## src/rtl/alu_ctrl_exec.sv

```systemverilog
`default_nettype none
// ============================================================================
//  Module      : alu_ctrl_exec
//  Description : Execution slice of the 16-bit, 8-register core. A five-state
//                control FSM captures one instruction on run, drives the
//                operand-latch, execute and write-back strobes for the
//                enclosing register file, and produces a registered 16-bit
//                ALU result with a zero flag.
//  Revision    : 1.0  initial release
// ============================================================================
module alu_ctrl_exec (
    input  logic        clk,
    input  logic        reset,
    input  logic        run,
    input  logic [15:0] instruction,
    input  logic [15:0] in_a,
    input  logic [15:0] in_b,
    output logic        en_s,
    output logic        en_c,
    output logic [7:0]  en_reg,
    output logic        done,
    output logic [2:0]  rx,
    output logic [2:0]  ry,
    output logic [15:0] alu_out,
    output logic        zero
);

    typedef enum logic [2:0] {
        S_IDLE = 3'd0,
        S_LOAD = 3'd1,
        S_EXEC = 3'd2,
        S_WB   = 3'd3,
        S_DONE = 3'd4
    } state_t;

    localparam logic [1:0] c_FMT_IMM = 2'b01;

    state_t      r_state;
    state_t      w_next_state;
    logic [15:0] r_ir;
    logic [15:0] r_op_a;
    logic [15:0] r_op_b;
    logic [15:0] r_alu_out;
    logic [15:0] w_op_b_mux;
    logic [15:0] w_alu_result;
    logic [2:0]  w_sel;
    logic [1:0]  w_fmt;

    assign w_sel = r_ir[4:2];
    assign w_fmt = r_ir[1:0];
    assign rx    = r_ir[15:13];
    assign ry    = r_ir[12:10];

    // Immediate format replaces the register operand with the zero-extended
    // 8-bit field that overlaps Ry and the spare bits.
    assign w_op_b_mux = (w_fmt == c_FMT_IMM) ? {8'h00, r_ir[12:5]} : in_b;

    // State register
    always_ff @(posedge clk or posedge reset) begin
        if (reset) begin
            r_state <= S_IDLE;
        end else begin
            r_state <= w_next_state;
        end
    end

    // Next-state sequencing and Moore strobe decode
    always_comb begin
        w_next_state = r_state;
        en_s         = 1'b0;
        en_c         = 1'b0;
        en_reg       = 8'h00;
        done         = 1'b0;
        case (r_state)
            S_IDLE: begin
                if (run) begin
                    w_next_state = S_LOAD;
                end
            end
            S_LOAD: begin
                en_s         = 1'b1;
                w_next_state = S_EXEC;
            end
            S_EXEC: begin
                en_c         = 1'b1;
                w_next_state = S_WB;
            end
            S_WB: begin
                en_reg       = 8'b0000_0001 << r_ir[15:13];
                w_next_state = S_DONE;
            end
            S_DONE: begin
                done         = 1'b1;
                w_next_state = S_IDLE;
            end
            default: begin
                w_next_state = S_IDLE;
            end
        endcase
    end

    // Instruction register: captured only when a new operation is accepted
    always_ff @(posedge clk or posedge reset) begin
        if (reset) begin
            r_ir <= 16'h0000;
        end else if (r_state == S_IDLE && run) begin
            r_ir <= instruction;
        end
    end

    // Operand latches: sample A and muxed B at the end of LOAD
    always_ff @(posedge clk or posedge reset) begin
        if (reset) begin
            r_op_a <= 16'h0000;
            r_op_b <= 16'h0000;
        end else if (r_state == S_LOAD) begin
            r_op_a <= in_a;
            r_op_b <= w_op_b_mux;
        end
    end

    // ALU function on the latched operands; carries and borrows are dropped
    always_comb begin
        w_alu_result = 16'h0000;
        case (w_sel)
            3'd0:    w_alu_result = r_op_a + r_op_b;
            3'd1:    w_alu_result = r_op_a - r_op_b;
            3'd2:    w_alu_result = r_op_a & r_op_b;
            3'd3:    w_alu_result = r_op_a | r_op_b;
            3'd4:    w_alu_result = r_op_a ^ r_op_b;
            3'd5:    w_alu_result = r_op_a << r_op_b[3:0];
            3'd6:    w_alu_result = r_op_a >> r_op_b[3:0];
            default: w_alu_result = r_op_b;
        endcase
    end

    // Result register: updates only at the end of EXEC and holds otherwise
    always_ff @(posedge clk or posedge reset) begin
        if (reset) begin
            r_alu_out <= 16'h0000;
        end else if (r_state == S_EXEC) begin
            r_alu_out <= w_alu_result;
        end
    end

    assign alu_out = r_alu_out;
    assign zero    = (r_alu_out == 16'h0000);

endmodule
`default_nettype wire

```

## config.mk

```make
export PLATFORM = ihp-sg13g2
export DESIGN_NAME = alu_ctrl_exec
export DESIGN_NICKNAME = d
export VERILOG_FILES = /design/src/rtl/alu_ctrl_exec.sv
export SDC_FILE = /design/constraint.sdc
export NUM_CORES = 1
export LEC_CHECK = 0
export BUFFER_PORTS_ARGS = -buffer_cell sg13g2_buf_2
export CORE_UTILIZATION = 25
export CTS_CLUSTER_DIAMETER = 80
export DETAILED_ROUTE_END_ITERATION = 6
export PLACE_DENSITY = 0.4
export SLEW_MARGIN = 15
export SYNTH_ARGS = -nofsm -noshare
export SYNTH_HDL_FRONTEND = slang
export SYNTH_SLANG_ARGS = --single-unit
```

## constraint.sdc

```tcl
create_clock -name clk -period 1.8 [get_ports clk]
set_input_delay 0.36 -clock clk [delete_from_list [all_inputs] [get_ports clk]]
set_output_delay 0.36 -clock clk [all_outputs]
set_load 0.05 [all_outputs]
```

* After elaboration in Yosys (flattened, before gate mapping) *
Cells that the tools add are included.

word-level totals
  bits of input ports = 51
  RAM bits = 0
  memory bits (read-only) = 0
  flip-flop bits (word level) = 67
  memories kept = 0
  latch bits = 0
  logic and storage cells = 37

cells by class
  magnitude comparators = 0
  bitwise gates (word level) = 3
  shift-type cells = 3
  equality and inequality tests = 12
  add/sub/neg operators = 2
  div/mod/pow operators = 0
  reductions and logical operators = 4
  multiply operators = 0
  mux-type cells = 8

operators with widths
  kind                 count
  $pmux 16 s7          1
  $add 16x16->16       1
  $and 16x16->16       1
  $logic_not 16->1     1
  $mux 16              1
  $or 16x16->16        1
  $shl 16x4->16        1
  $shr 16x4->16        1
  $sub 16x16->16       1
  $xor 16x16->16       1
  $eq 3x2->1 const B   4
  $eq 3x3->1 const B   4
  $pmux 3 s4           1
  $mux 8               1
  $shl 1x3->8 const A  1
  $eq 3x1->1 const B   2
  $logic_not 3->1      2
  $mux 1               3
  $mux 3               1
  $eq 2x1->1 const B   1
  $ne 2x2->1 const B   1
  $logic_and 1x1->1    1

* Depth between registers and ports, before layout *
Gate-level depths: netlist of the first run.

  word-level depth = 2
  depth in mapped cells = 15

* Worst setup path before layout of the first run *
OpenSTA, ideal clock, no wires.

  kind = register -> register
  from = register r_ir[2]
  to = register r_alu_out[11] (netlist: alu_out[11])
  stages on the path, launching flop included = 14
  required time = 1.680 ns
  setup time = 0.120 ns
  data arrival time = 1.867 ns
  buffers on the path = 2
  setup slack = -0.187 ns
  clock period less this slack = 1.987 ns
  cell sequence = dfrbpq_1 -> buf_8 -> nor2b_2 -> nand2_2 -> a221oi_1 -> a221oi_1 -> buf_2 -> a221oi_1 -> nor4_2 -> or3_1 -> and2_1 -> a221oi_1 -> or3_1 -> and4_1

between the ends
  word-level cells in the longest chain between the ends = 2

ends and longest elaborated chain
  what                                RTL line  source
  start, declared                     40        logic [15:0] r_ir;
  start signal, assigned              107       r_ir <= instruction;
  $eq 3x3->1 (tied with other cells)  125       case (w_sel)
  $pmux 16 s7 *                       125
  end signal, assigned                142       r_alu_out <= w_alu_result;
  end, declared                       43        logic [15:0] r_alu_out;

Every way passes the cells marked *; elsewhere a longest branch is shown, timed or not.
A chain may end at the register's enable or synchronous reset.

* Worst setup path after layout of the first run *
Ends and elaborated chain as after synthesis.

==> results of run 1 <==
[cell type report]
cell class	count	area [um^2]
multi-input combinational	686	7450
clock buffer	17	749
timing repair buffer	376	3140
clock inverter	13	70.8
inverter	56	312
fill	3264	31600
sequential	67	3290
[registers in the layout, summed over array words and instances (netlist names)]
name and count:
alu_out 16, r_ir 16, r_op_a 16, r_state 3
r_op_b 16
[critical path: stages (launching register included)]
cell and delay [ns]:
dfrbpq_1 0.18, nor2b_2 0.19, a221oi_1 0.11, nand3b_1 0.15, a221oi_1 0.18, buf_2 0.14, o21ai_1 0.11, nor4_2 0.22
or3_1 0.17, buf_1 0.08, nand4_1 0.09, and4_1 0.13, o21ai_1 0.09, and4_1 0.16
[final timing paths]
| check | end | cells past startpoint | from | slack (ns) |
|---|---|---|---|---|
| worst max register to register | alu_out[11] | 13 | r_ir[2] | -0.30 |
| worst min register to register | alu_out[6] | 2 | alu_out[6] | 0.30 |
| worst max-delay path | alu_out[11] | 13 | r_ir[2] | -0.30 |
| worst min-delay path | r_op_a[12] | 3 | in_a[12] | 0.22 |
| min in group asynchronous | r_state[0] | 2 | reset | 0.52 |
| max in group asynchronous | r_ir[10] | 4 | reset | 0.87 |
[cell families after synthesis]
| group | synth area share [%] |
|---|---|
| muxes | 11.1 |
| xor gates and xnor gates | 5.68 |
| AOI/OAI and AO/OA | 21.1 |
| and+or+nand+nor | 24.9 |
| DFF | 27.9 |
| buffers and inverters | 9.38 |
[Yosys cell counts (10+ instances only)]
cell,number
xor2_1,13
a221oi_1,36
nand4_1,10
a21oi_1,54
buf_2,10
nand3_1,24
xnor2_1,33
mux2_1,55
inv_1,55
a22oi_1,19
nor2b_1,17
nor3_1,36
o21ai_1,126
nor2_1,76
nor4_1,15
nand2_1,89
dfrbpq_1,67
buf_1,84
nand2b_1,16
and2_1,13
[per-layer routing]
metal   vias up  routed length, um  track usage [%]
Metal1     3844                  -                -
Metal2     3470              17300             16.9
Metal3      119              17600             13.7
Metal4        0                749                0
Metal5        -                  0                0
[through the flow]
step | TNS, ns | instance area (um^2) | cells | setup slack [ns]
global route | -3.89 | 15000 | 1215 | -0.470
global placement | -2.68 | 13900 | 1170 | -0.307
finish | -1.95 | 15000 | 1215 | -0.301
floorplan | -0.523 | 11800 | 909 | -0.161
detailed placement | -2.99 | 13900 | 1170 | -0.355
CTS | -2.15 | 14900 | 1207 | -0.310
[what timing repair did]
action,in CTS,in global routing
gates resized for setup,24,27
setup endpoints to repair,17,17
setup buffers,9,10
pin swaps,28,24
hold buffers,0,0
==> results by group, run 1 <==
Die
  • Initial Utilization: 25.2%
  • Die area: 0.0635 mm^2
  • Rows: 57
  • Die Span X: 252 um
  • Core Box Area: 0.0466 mm^2
  • Tapcell count: 0
  • Die Y: 252 um
  • # IOs: 85

Layout
  • Area grow syn2layout: 27.6%
  • Antenna diode count: 0
  • Finished Core Util: 32.2%
  • Final Net Count: 1255
  • Commonest cells after routing, fill and taps aside: buf_1, buf_2, o21ai_1, nand2_1, nor2_1
  • Most common cell after layout, fill and taps aside: buf_1
  • Proportion of layout cells with a drive suffix above 1: 16.2%

Timing
  • Slew @ Worst Pin: 0.299 ns
  • Pins over their slew limit: 0
  • Fmax: 476 MHz
  • Final cycle utilization of the critical path: 117%
  • RSZ-0062 raised after global routing: true
  • Max-fanout violation count: 1
  • Min Tclk post-route: 2.10 ns
  • Final worst-path setup slack: -0.301 ns
  • Worst slew margin: 88.1%
  • Final Hold Viols: 0
  • Setup violations, final: 9
  • Hold slack: 0.221 ns
  • Layout Skew: 0.0134 ns

Status
  • Status: complete, but fails checks
  • Violated checks: max-fanout violations, negative setup slack

Worst setup path
  • Startpoint types: flip-flop
  • Critical Path End Type: flip-flop
  • Crit-path max FO: 6
  • CP Class: flip-flop to flip-flop
  • Critical path arrival: 2.28 ns
  • CP required: 1.98 ns

Placed design
  • Final GP Congestion: 0.525
  • Placed wire-length estimate: 29800 um
  • Count of input and output buffers: 84

Clocking
  • H-tree depth: 4
  • CTS tree: built
  • CTS Root Cell: buf_8
  • Worst-skew pair later-pin latency: 0.30 ns
  • Reg clk slew, reported paths: 0.03 ns
  • Max Buffers Root-to-Sink: 2
  • Clk sinks: 67
  • CTS buffer count: 17

Synth
  • Synth Warn #: 1
  • Mapped Cells: 909
  • Leading area contributor after synthesis: dfrbpq_1
  • Mapped cell area: 0.0118 mm^2
  • Synth Register Bits: 67
  • Syn avg cell area: 12.9 um^2
  • Netlist cell types: 35
  • Largest cells by area after synthesis: dfrbpq_1, o21ai_1, mux2_1
  • Top_reg_cell synth: dfrbpq_1
  • Post-synthesis sequential area ratio: 27.9%
  • Yosys top cell area share: 27.9%
  • Syn nets: 960

Min path
  • Hold Path Class: input pin to flip-flop

Route
  • Final WL: 35700 um
  • TritonRoute pass-1 iters: 4
  • DR vias/cell: 6.12
  • # DRC: 0
  • Average wire per standard cell: 29.4 um
  • Via count: 7433
  • Final ANT Viol Nets: 0
  • Starting DRT DRC Count: 366

Global route
  • GRT Total Usage: 7.58%
  • Vias in the first global route: 7815
  • Overflow after GRT: 0
  • Largest net degree at the start of global routing: 17
  • First-pass GRT wire length: 54300 um
  • Initial antenna violation count: 0

Flow run
  • Maxcap violations: 0
Power of run 1 is left out: the tool's default activity adds up to more than one toggle a clock period on the data nets, which glitch-free logic cannot reach.
==> run 2, diff against run 1 <==
--- a/config.mk
+++ b/config.mk
@@ -6,10 +6,11 @@
 export NUM_CORES = 1
 export LEC_CHECK = 0
 export BUFFER_PORTS_ARGS = -buffer_cell sg13g2_buf_2
+export CAP_MARGIN = 0
 export CORE_UTILIZATION = 25
 export CTS_CLUSTER_DIAMETER = 80
 export DETAILED_ROUTE_END_ITERATION = 6
-export PLACE_DENSITY = 0.4
+export PLACE_DENSITY = 0.39
 export SLEW_MARGIN = 15
 export SYNTH_ARGS = -nofsm -noshare
 export SYNTH_HDL_FRONTEND = slang
==> constraint.sdc (replaced) <==
create_clock -name clk -period 2.1 [get_ports clk]
set_input_delay 0.42 -clock clk [delete_from_list [all_inputs] [get_ports clk]]
set_output_delay 0.42 -clock clk [all_outputs]
set_load 0.05 [all_outputs]
==> run 2 against run 1 <==
  * The run still ends with max-fanout violations, negative setup slack unresolved
  * Register-to-register slack gained 0.27 ns
  * Final area shrank 3.6%
  * First-iteration DRC count grew 31%
  * Fmax shrank 1.2%
  * Setup slack gained 0.27 ns
  * Final cell count shrank 5.0%
  * Clock skew shrank 0.0086 ns
  * Die area is the same
  * Core utilization shrank 1.2 points
  * Sequential share of layout area grew 0.82 points
  * Flip-flop and latch count is the same
  * Global-route usage is essentially flat
  * Critical endpoint is now alu_out[13]
  * Highest routed layer unchanged
==> results by group, run 2 (synthesized netlist as in run 1, its figures left out) <==
Worst setup path
  • CP required: 2.27 ns
  • Crit path from: r_ir[2]
  • Reg2reg start: r_ir[2]
  • Critical Path End Type: flip-flop
  • Startpoint types: flip-flop
  • Number of cells on the worst reg-to-reg path: 15
  • Critical path arrival: 2.30 ns
  • CP Class: flip-flop to flip-flop
  • Crit-path max FO: 5

Layout
  • Antenna diode count: 0
  • Area grow syn2layout: 23.0%
  • Final Net Count: 1194
  • Most common cell after layout, fill and taps aside: buf_1
  • Proportion of layout cells with a drive suffix above 1: 14.0%
  • Fill cell count: 3279
  • Commonest cells after routing, fill and taps aside: buf_1, o21ai_1, buf_2, nand2_1, nor2_1

Die
  • Rows: 57
  • Die Y: 252 um
  • # IOs: 85
  • Tapcell count: 0
  • Die Span X: 252 um
  • Initial Utilization: 25.2%
  • Core Box Area: 0.0466 mm^2
  • Die area: 0.0635 mm^2

Timing
  • Setup violations, final: 3
  • Max-fanout violation count: 1
  • Final worst-path setup slack: -0.0265 ns
  • Pins over their slew limit: 0
  • Final Hold Viols: 0
  • Worst slew margin: 86.6%
  • Layout Skew: 0.00477 ns
  • Slew @ Worst Pin: 0.335 ns
  • Min Tclk post-route: 2.13 ns
  • RSZ-0062 raised after global routing: true
  • Hold slack: 0.281 ns
  • Fmax: 470 MHz
  • Final cycle utilization of the critical path: 101%

Route
  • # DRC: 0
  • Average wire per standard cell: 31.3 um
  • DR vias/cell: 6.28
  • Final ANT Viol Nets: 0
  • Final WL: 36100 um
  • Via count: 7242
  • Starting DRT DRC Count: 478
  • TritonRoute pass-1 iters: 5
  • Routed length on Metal2: 17300 um
  • Metal3 WL post-DR: 17800 um
  • WL Metal4: 1090 um

Min path
  • Hold path depth: 3
  • Hold path startpoint: in_a[11]
  • Hold Path Class: input pin to flip-flop

Placed design
  • Setup WS pre-CTS: -0.0947 ns
  • Placed wire-length estimate: 30200 um
  • Final GP Congestion: 0.521
  • Count of input and output buffers: 84

Global route
  • Vias in the first global route: 7692
  • Initial antenna violation count: 0
  • First-pass GRT wire length: 54200 um
  • Largest net degree at the start of global routing: 17
  • GRT Total Usage: 7.61%
  • Overflow after GRT: 0

Clocking
  • CTS Hold Bufs: 0
  • Clk sinks: 67
  • Worst-skew pair later-pin latency: 0.30 ns
  • H-tree depth: 4
  • CTS Root Cell: buf_8
  • Max Buffers Root-to-Sink: 2
  • CTS tree: built
  • CTS buffer count: 17
  • Reg clk slew, reported paths: 0.03 ns

Status
  • Status: complete, but fails checks
  • Violated checks: max-fanout violations, negative setup slack

Flow run
  • Maxcap violations: 0
==> run 2: changes by cell type in the layout (fill, tap and decap cells not counted), sizes merged <==
cell / before / now
buf: 393 / 332
==> run 2: final cells by class <==
cell class | count | area [um^2] | share of cell area (%)
Clock buffer | 17 | 749 | 5.18
Clock inverter | 13 | 70.8 | 0.489
Inverter | 56 | 307 | 2.12
Multi-Input combinational cell | 686 | 7420 | 51.3
Sequential cell | 67 | 3290 | 22.8
Timing Repair Buffer | 315 | 2630 | 18.2
==> run 2: metrics by stage <==
step           utilization [%]  std cells  instance area, um^2  TNS, ns
2_1_floorplan                -        909                11800        0
3_3_place_gp              28.8       1109                13400   -0.235
3_5_place_dp              28.8       1109                13400   -0.337
4_1_cts                   30.9       1150                14400        0
5_1_grt                   31.0       1154                14500    -1.12
6_report                  31.0       1154                14500  -0.0451
==> run 2: worst paths after layout <==
check | to | slack (ns)
setup / recovery | alu_out[13] | -0.03
hold / removal | r_op_a[11] | 0.28
setup reg to reg | alu_out[13] | -0.03
hold reg to reg | alu_out[1] | 0.30
max in group asynchronous | alu_out[1] | 1.16
min in group asynchronous | r_state[1] | 0.48
==> run 2: layer usage <==
layer | global-route usage, % | vias up | part of all wire (%)
Metal1 | - | 3719 | -
Metal2 | 16.8 | 3372 | 48
Metal3 | 13.7 | 151 | 49
Metal4 | 0.213 | 0 | 3.0
Metal5 | 0 | - | 0
==> run 2: worst max-delay path, cell delays in order (launching register included) <==
cell	delay, ns
dfrbpq_2	0.18
nor2b_2	0.18
nand2_2	0.08
a221oi_1	0.18
a221oi_1	0.11
buf_2	0.12
buf_8	0.08
o21ai_1	0.16
nor4_2	0.10
buf_1	0.09
nor4_2	0.19
buf_1	0.14
nor3_2	0.05
o21ai_1	0.10
mux2_1	0.18
a22oi_1	0.06
==> run 2: what timing repair did <==
item / in CTS / in global routing
setup buffers: 11 / 5
pin swaps: 17 / 28
cloned: 0 / 0
resized for setup: 12 / 8
setup endpoints to repair: 6 / 10
Power of run 2 is left out for the same reason.
==> run 3, diff against run 2 <==
--- a/config.mk
+++ b/config.mk
@@ -7,10 +7,13 @@
 export LEC_CHECK = 0
 export BUFFER_PORTS_ARGS = -buffer_cell sg13g2_buf_2
 export CAP_MARGIN = 0
-export CORE_UTILIZATION = 25
+export CELL_PAD_IN_SITES_DETAIL_PLACEMENT = 1
+export CELL_PAD_IN_SITES_GLOBAL_PLACEMENT = 1
+export CORE_MARGIN = 25
+export CORE_UTILIZATION = 47
 export CTS_CLUSTER_DIAMETER = 80
 export DETAILED_ROUTE_END_ITERATION = 6
-export PLACE_DENSITY = 0.39
+export PLACE_DENSITY = 0.83
 export SLEW_MARGIN = 15
 export SYNTH_ARGS = -nofsm -noshare
 export SYNTH_HDL_FRONTEND = slang
==> run 3 against run 2 <==
  * The run still ends with max-fanout violations, negative setup slack unresolved
  * Critical path depth decreased by 2
  * Count of clock-buffer cells in the layout unchanged
  * Non-clock buffer count decreased by 49
  * Setup slack got worse by 0.20 ns
  * Via count increased by 4.6%
  * Critical endpoint is now alu_out[11]
  * Highest routed layer is now Metal5
==> results by group, run 3 (synthesized netlist as in run 1, its figures left out) <==
Global route
  • Vias in the first global route: 7664
  • First-pass GRT wire length: 53200 um
  • Largest net degree at the start of global routing: 17
  • GRT Total Usage: 10.8%
  • Initial antenna violation count: 0
  • Overflow after GRT: 0

Clocking
  • CTS buffer count: 17
  • Worst-skew pair later-pin latency: 0.31 ns
  • H-tree depth: 4
  • Max Buffers Root-to-Sink: 2
  • CTS tree: built
  • Clk sinks: 67
  • Reg clk slew, reported paths: 0.03 ns
  • CTS Root Cell: buf_8

Timing
  • Slew @ Worst Pin: 0.343 ns
  • Layout Skew: 0.0204 ns
  • Fmax: 429 MHz
  • RSZ-0062 raised after global routing: true
  • Final worst-path setup slack: -0.230 ns
  • Final cycle utilization of the critical path: 111%
  • Setup violations, final: 8
  • Final Hold Viols: 0
  • Pins over their slew limit: 0
  • Max-fanout violation count: 1
  • Setup_tns: -1.07 ns
  • Worst slew margin: 86.3%
  • Min Tclk post-route: 2.33 ns

Route
  • TritonRoute pass-1 iters: 7
  • DR vias/cell: 6.86
  • Via count: 7575
  • Starting DRT DRC Count: 624
  • # DRC: 0
  • Average wire per standard cell: 31.7 um
  • Final WL: 35000 um
  • Final ANT Viol Nets: 0

Die
  • Rows: 41
  • Core Box Area: 0.0244 mm^2
  • Die Span X: 208 um
  • Initial Utilization: 48.2%
  • Die area: 0.0433 mm^2
  • Die Y: 208 um
  • Tapcell count: 0
  • # IOs: 85

Worst setup path
  • Critical Path End Type: flip-flop
  • Crit-path max FO: 5
  • CP required: 2.29 ns
  • CP Class: flip-flop to flip-flop
  • Startpoint types: flip-flop
  • Critical path arrival: 2.52 ns

Layout
  • Most common cell after layout, fill and taps aside: buf_1
  • Fill cell count: 1810
  • Commonest cells after routing, fill and taps aside: buf_1, o21ai_1, buf_2, nand2_1, nor2_1
  • Proportion of layout cells with a drive suffix above 1: 14.1%
  • Area grow syn2layout: 19.4%
  • Final Net Count: 1145
  • Antenna diode count: 0
  • Final non-filler cell area: 0.0140 mm^2
  • Final cell count without fillers: 1105

Placed design
  • DP Cell Count: 1057
  • Area after DPL: 0.0130 mm^2
  • Final GP Congestion: 0.529
  • Count of input and output buffers: 84
  • Placed wire-length estimate: 27500 um

Status
  • Status: complete, but fails checks
  • Violated checks: max-fanout violations, negative setup slack

Min path
  • Hold Path Class: input pin to flip-flop

Flow run
  • Maxcap violations: 0
==> run 3: cell type report <==
| cell class | count | area (um^2) | share of cell area (%) |
|---|---|---|---|
| timing repair buffer | 266 | 2180 | 15.6 |
| sequential | 67 | 3290 | 23.4 |
| multi-input combinational | 686 | 7440 | 53.0 |
| inverter | 56 | 307 | 2.18 |
| clock inverter | 13 | 70.8 | 0.504 |
| clock buffer | 17 | 749 | 5.34 |
==> run 3: critical path: stages, from the launching register on <==
cell	delay (ns)
dfrbpq_2	0.20
nor2b_2	0.22
a221oi_1	0.12
nand3b_1	0.12
a221oi_1	0.28
buf_2	0.16
a221oi_1	0.11
o21ai_1	0.20
buf_1	0.13
or2_1	0.11
nand3_1	0.10
a221oi_1	0.21
or3_1	0.15
and4_1	0.13
==> run 3: final timing paths <==
path	startpoint	end	slack, ns	cells after the start
setup reg to reg	r_ir[2]	alu_out[11]	-0.23	13
max in group asynchronous	reset	alu_out[2]	1.18	4
setup / recovery	r_ir[2]	alu_out[11]	-0.23	13
hold / removal	in_b[11]	r_op_b[11]	0.28	3
hold reg to reg	alu_out[4]	alu_out[4]	0.30	2
min in group asynchronous	reset	r_ir[10]	0.49	3
==> run 3: repair_timing <==
item	in CTS	in global routing
gates resized for setup	18	13
pin swaps	19	22
endpoints found under the setup margin	7	9
setup buffers	10	8
hold buffers	0	0
==> run 3: metal layers <==
layer	vias to the layer above	share of wire, %	wire, um	global-route usage, %
Metal1	3620	-	-	-
Metal2	3621	49	17200	26.3
Metal3	323	45	15600	17.3
Metal4	11	6.1	2120	0.442
Metal5	-	0.36	126	0
==> run 3: through the flow <==
step                      hold slack [ns]  setup slack, ns  util (%)
final                               0.275           -0.230      57.5
after global routing                0.221           -0.276      57.5
after CTS                           0.249          -0.0260      57.1
after detailed placement            0.295           -0.174      53.2
after global placement              0.289          -0.0448      53.2
after floorplan                     0.299            0.113         -
Power of run 3 is left out for the same reason.
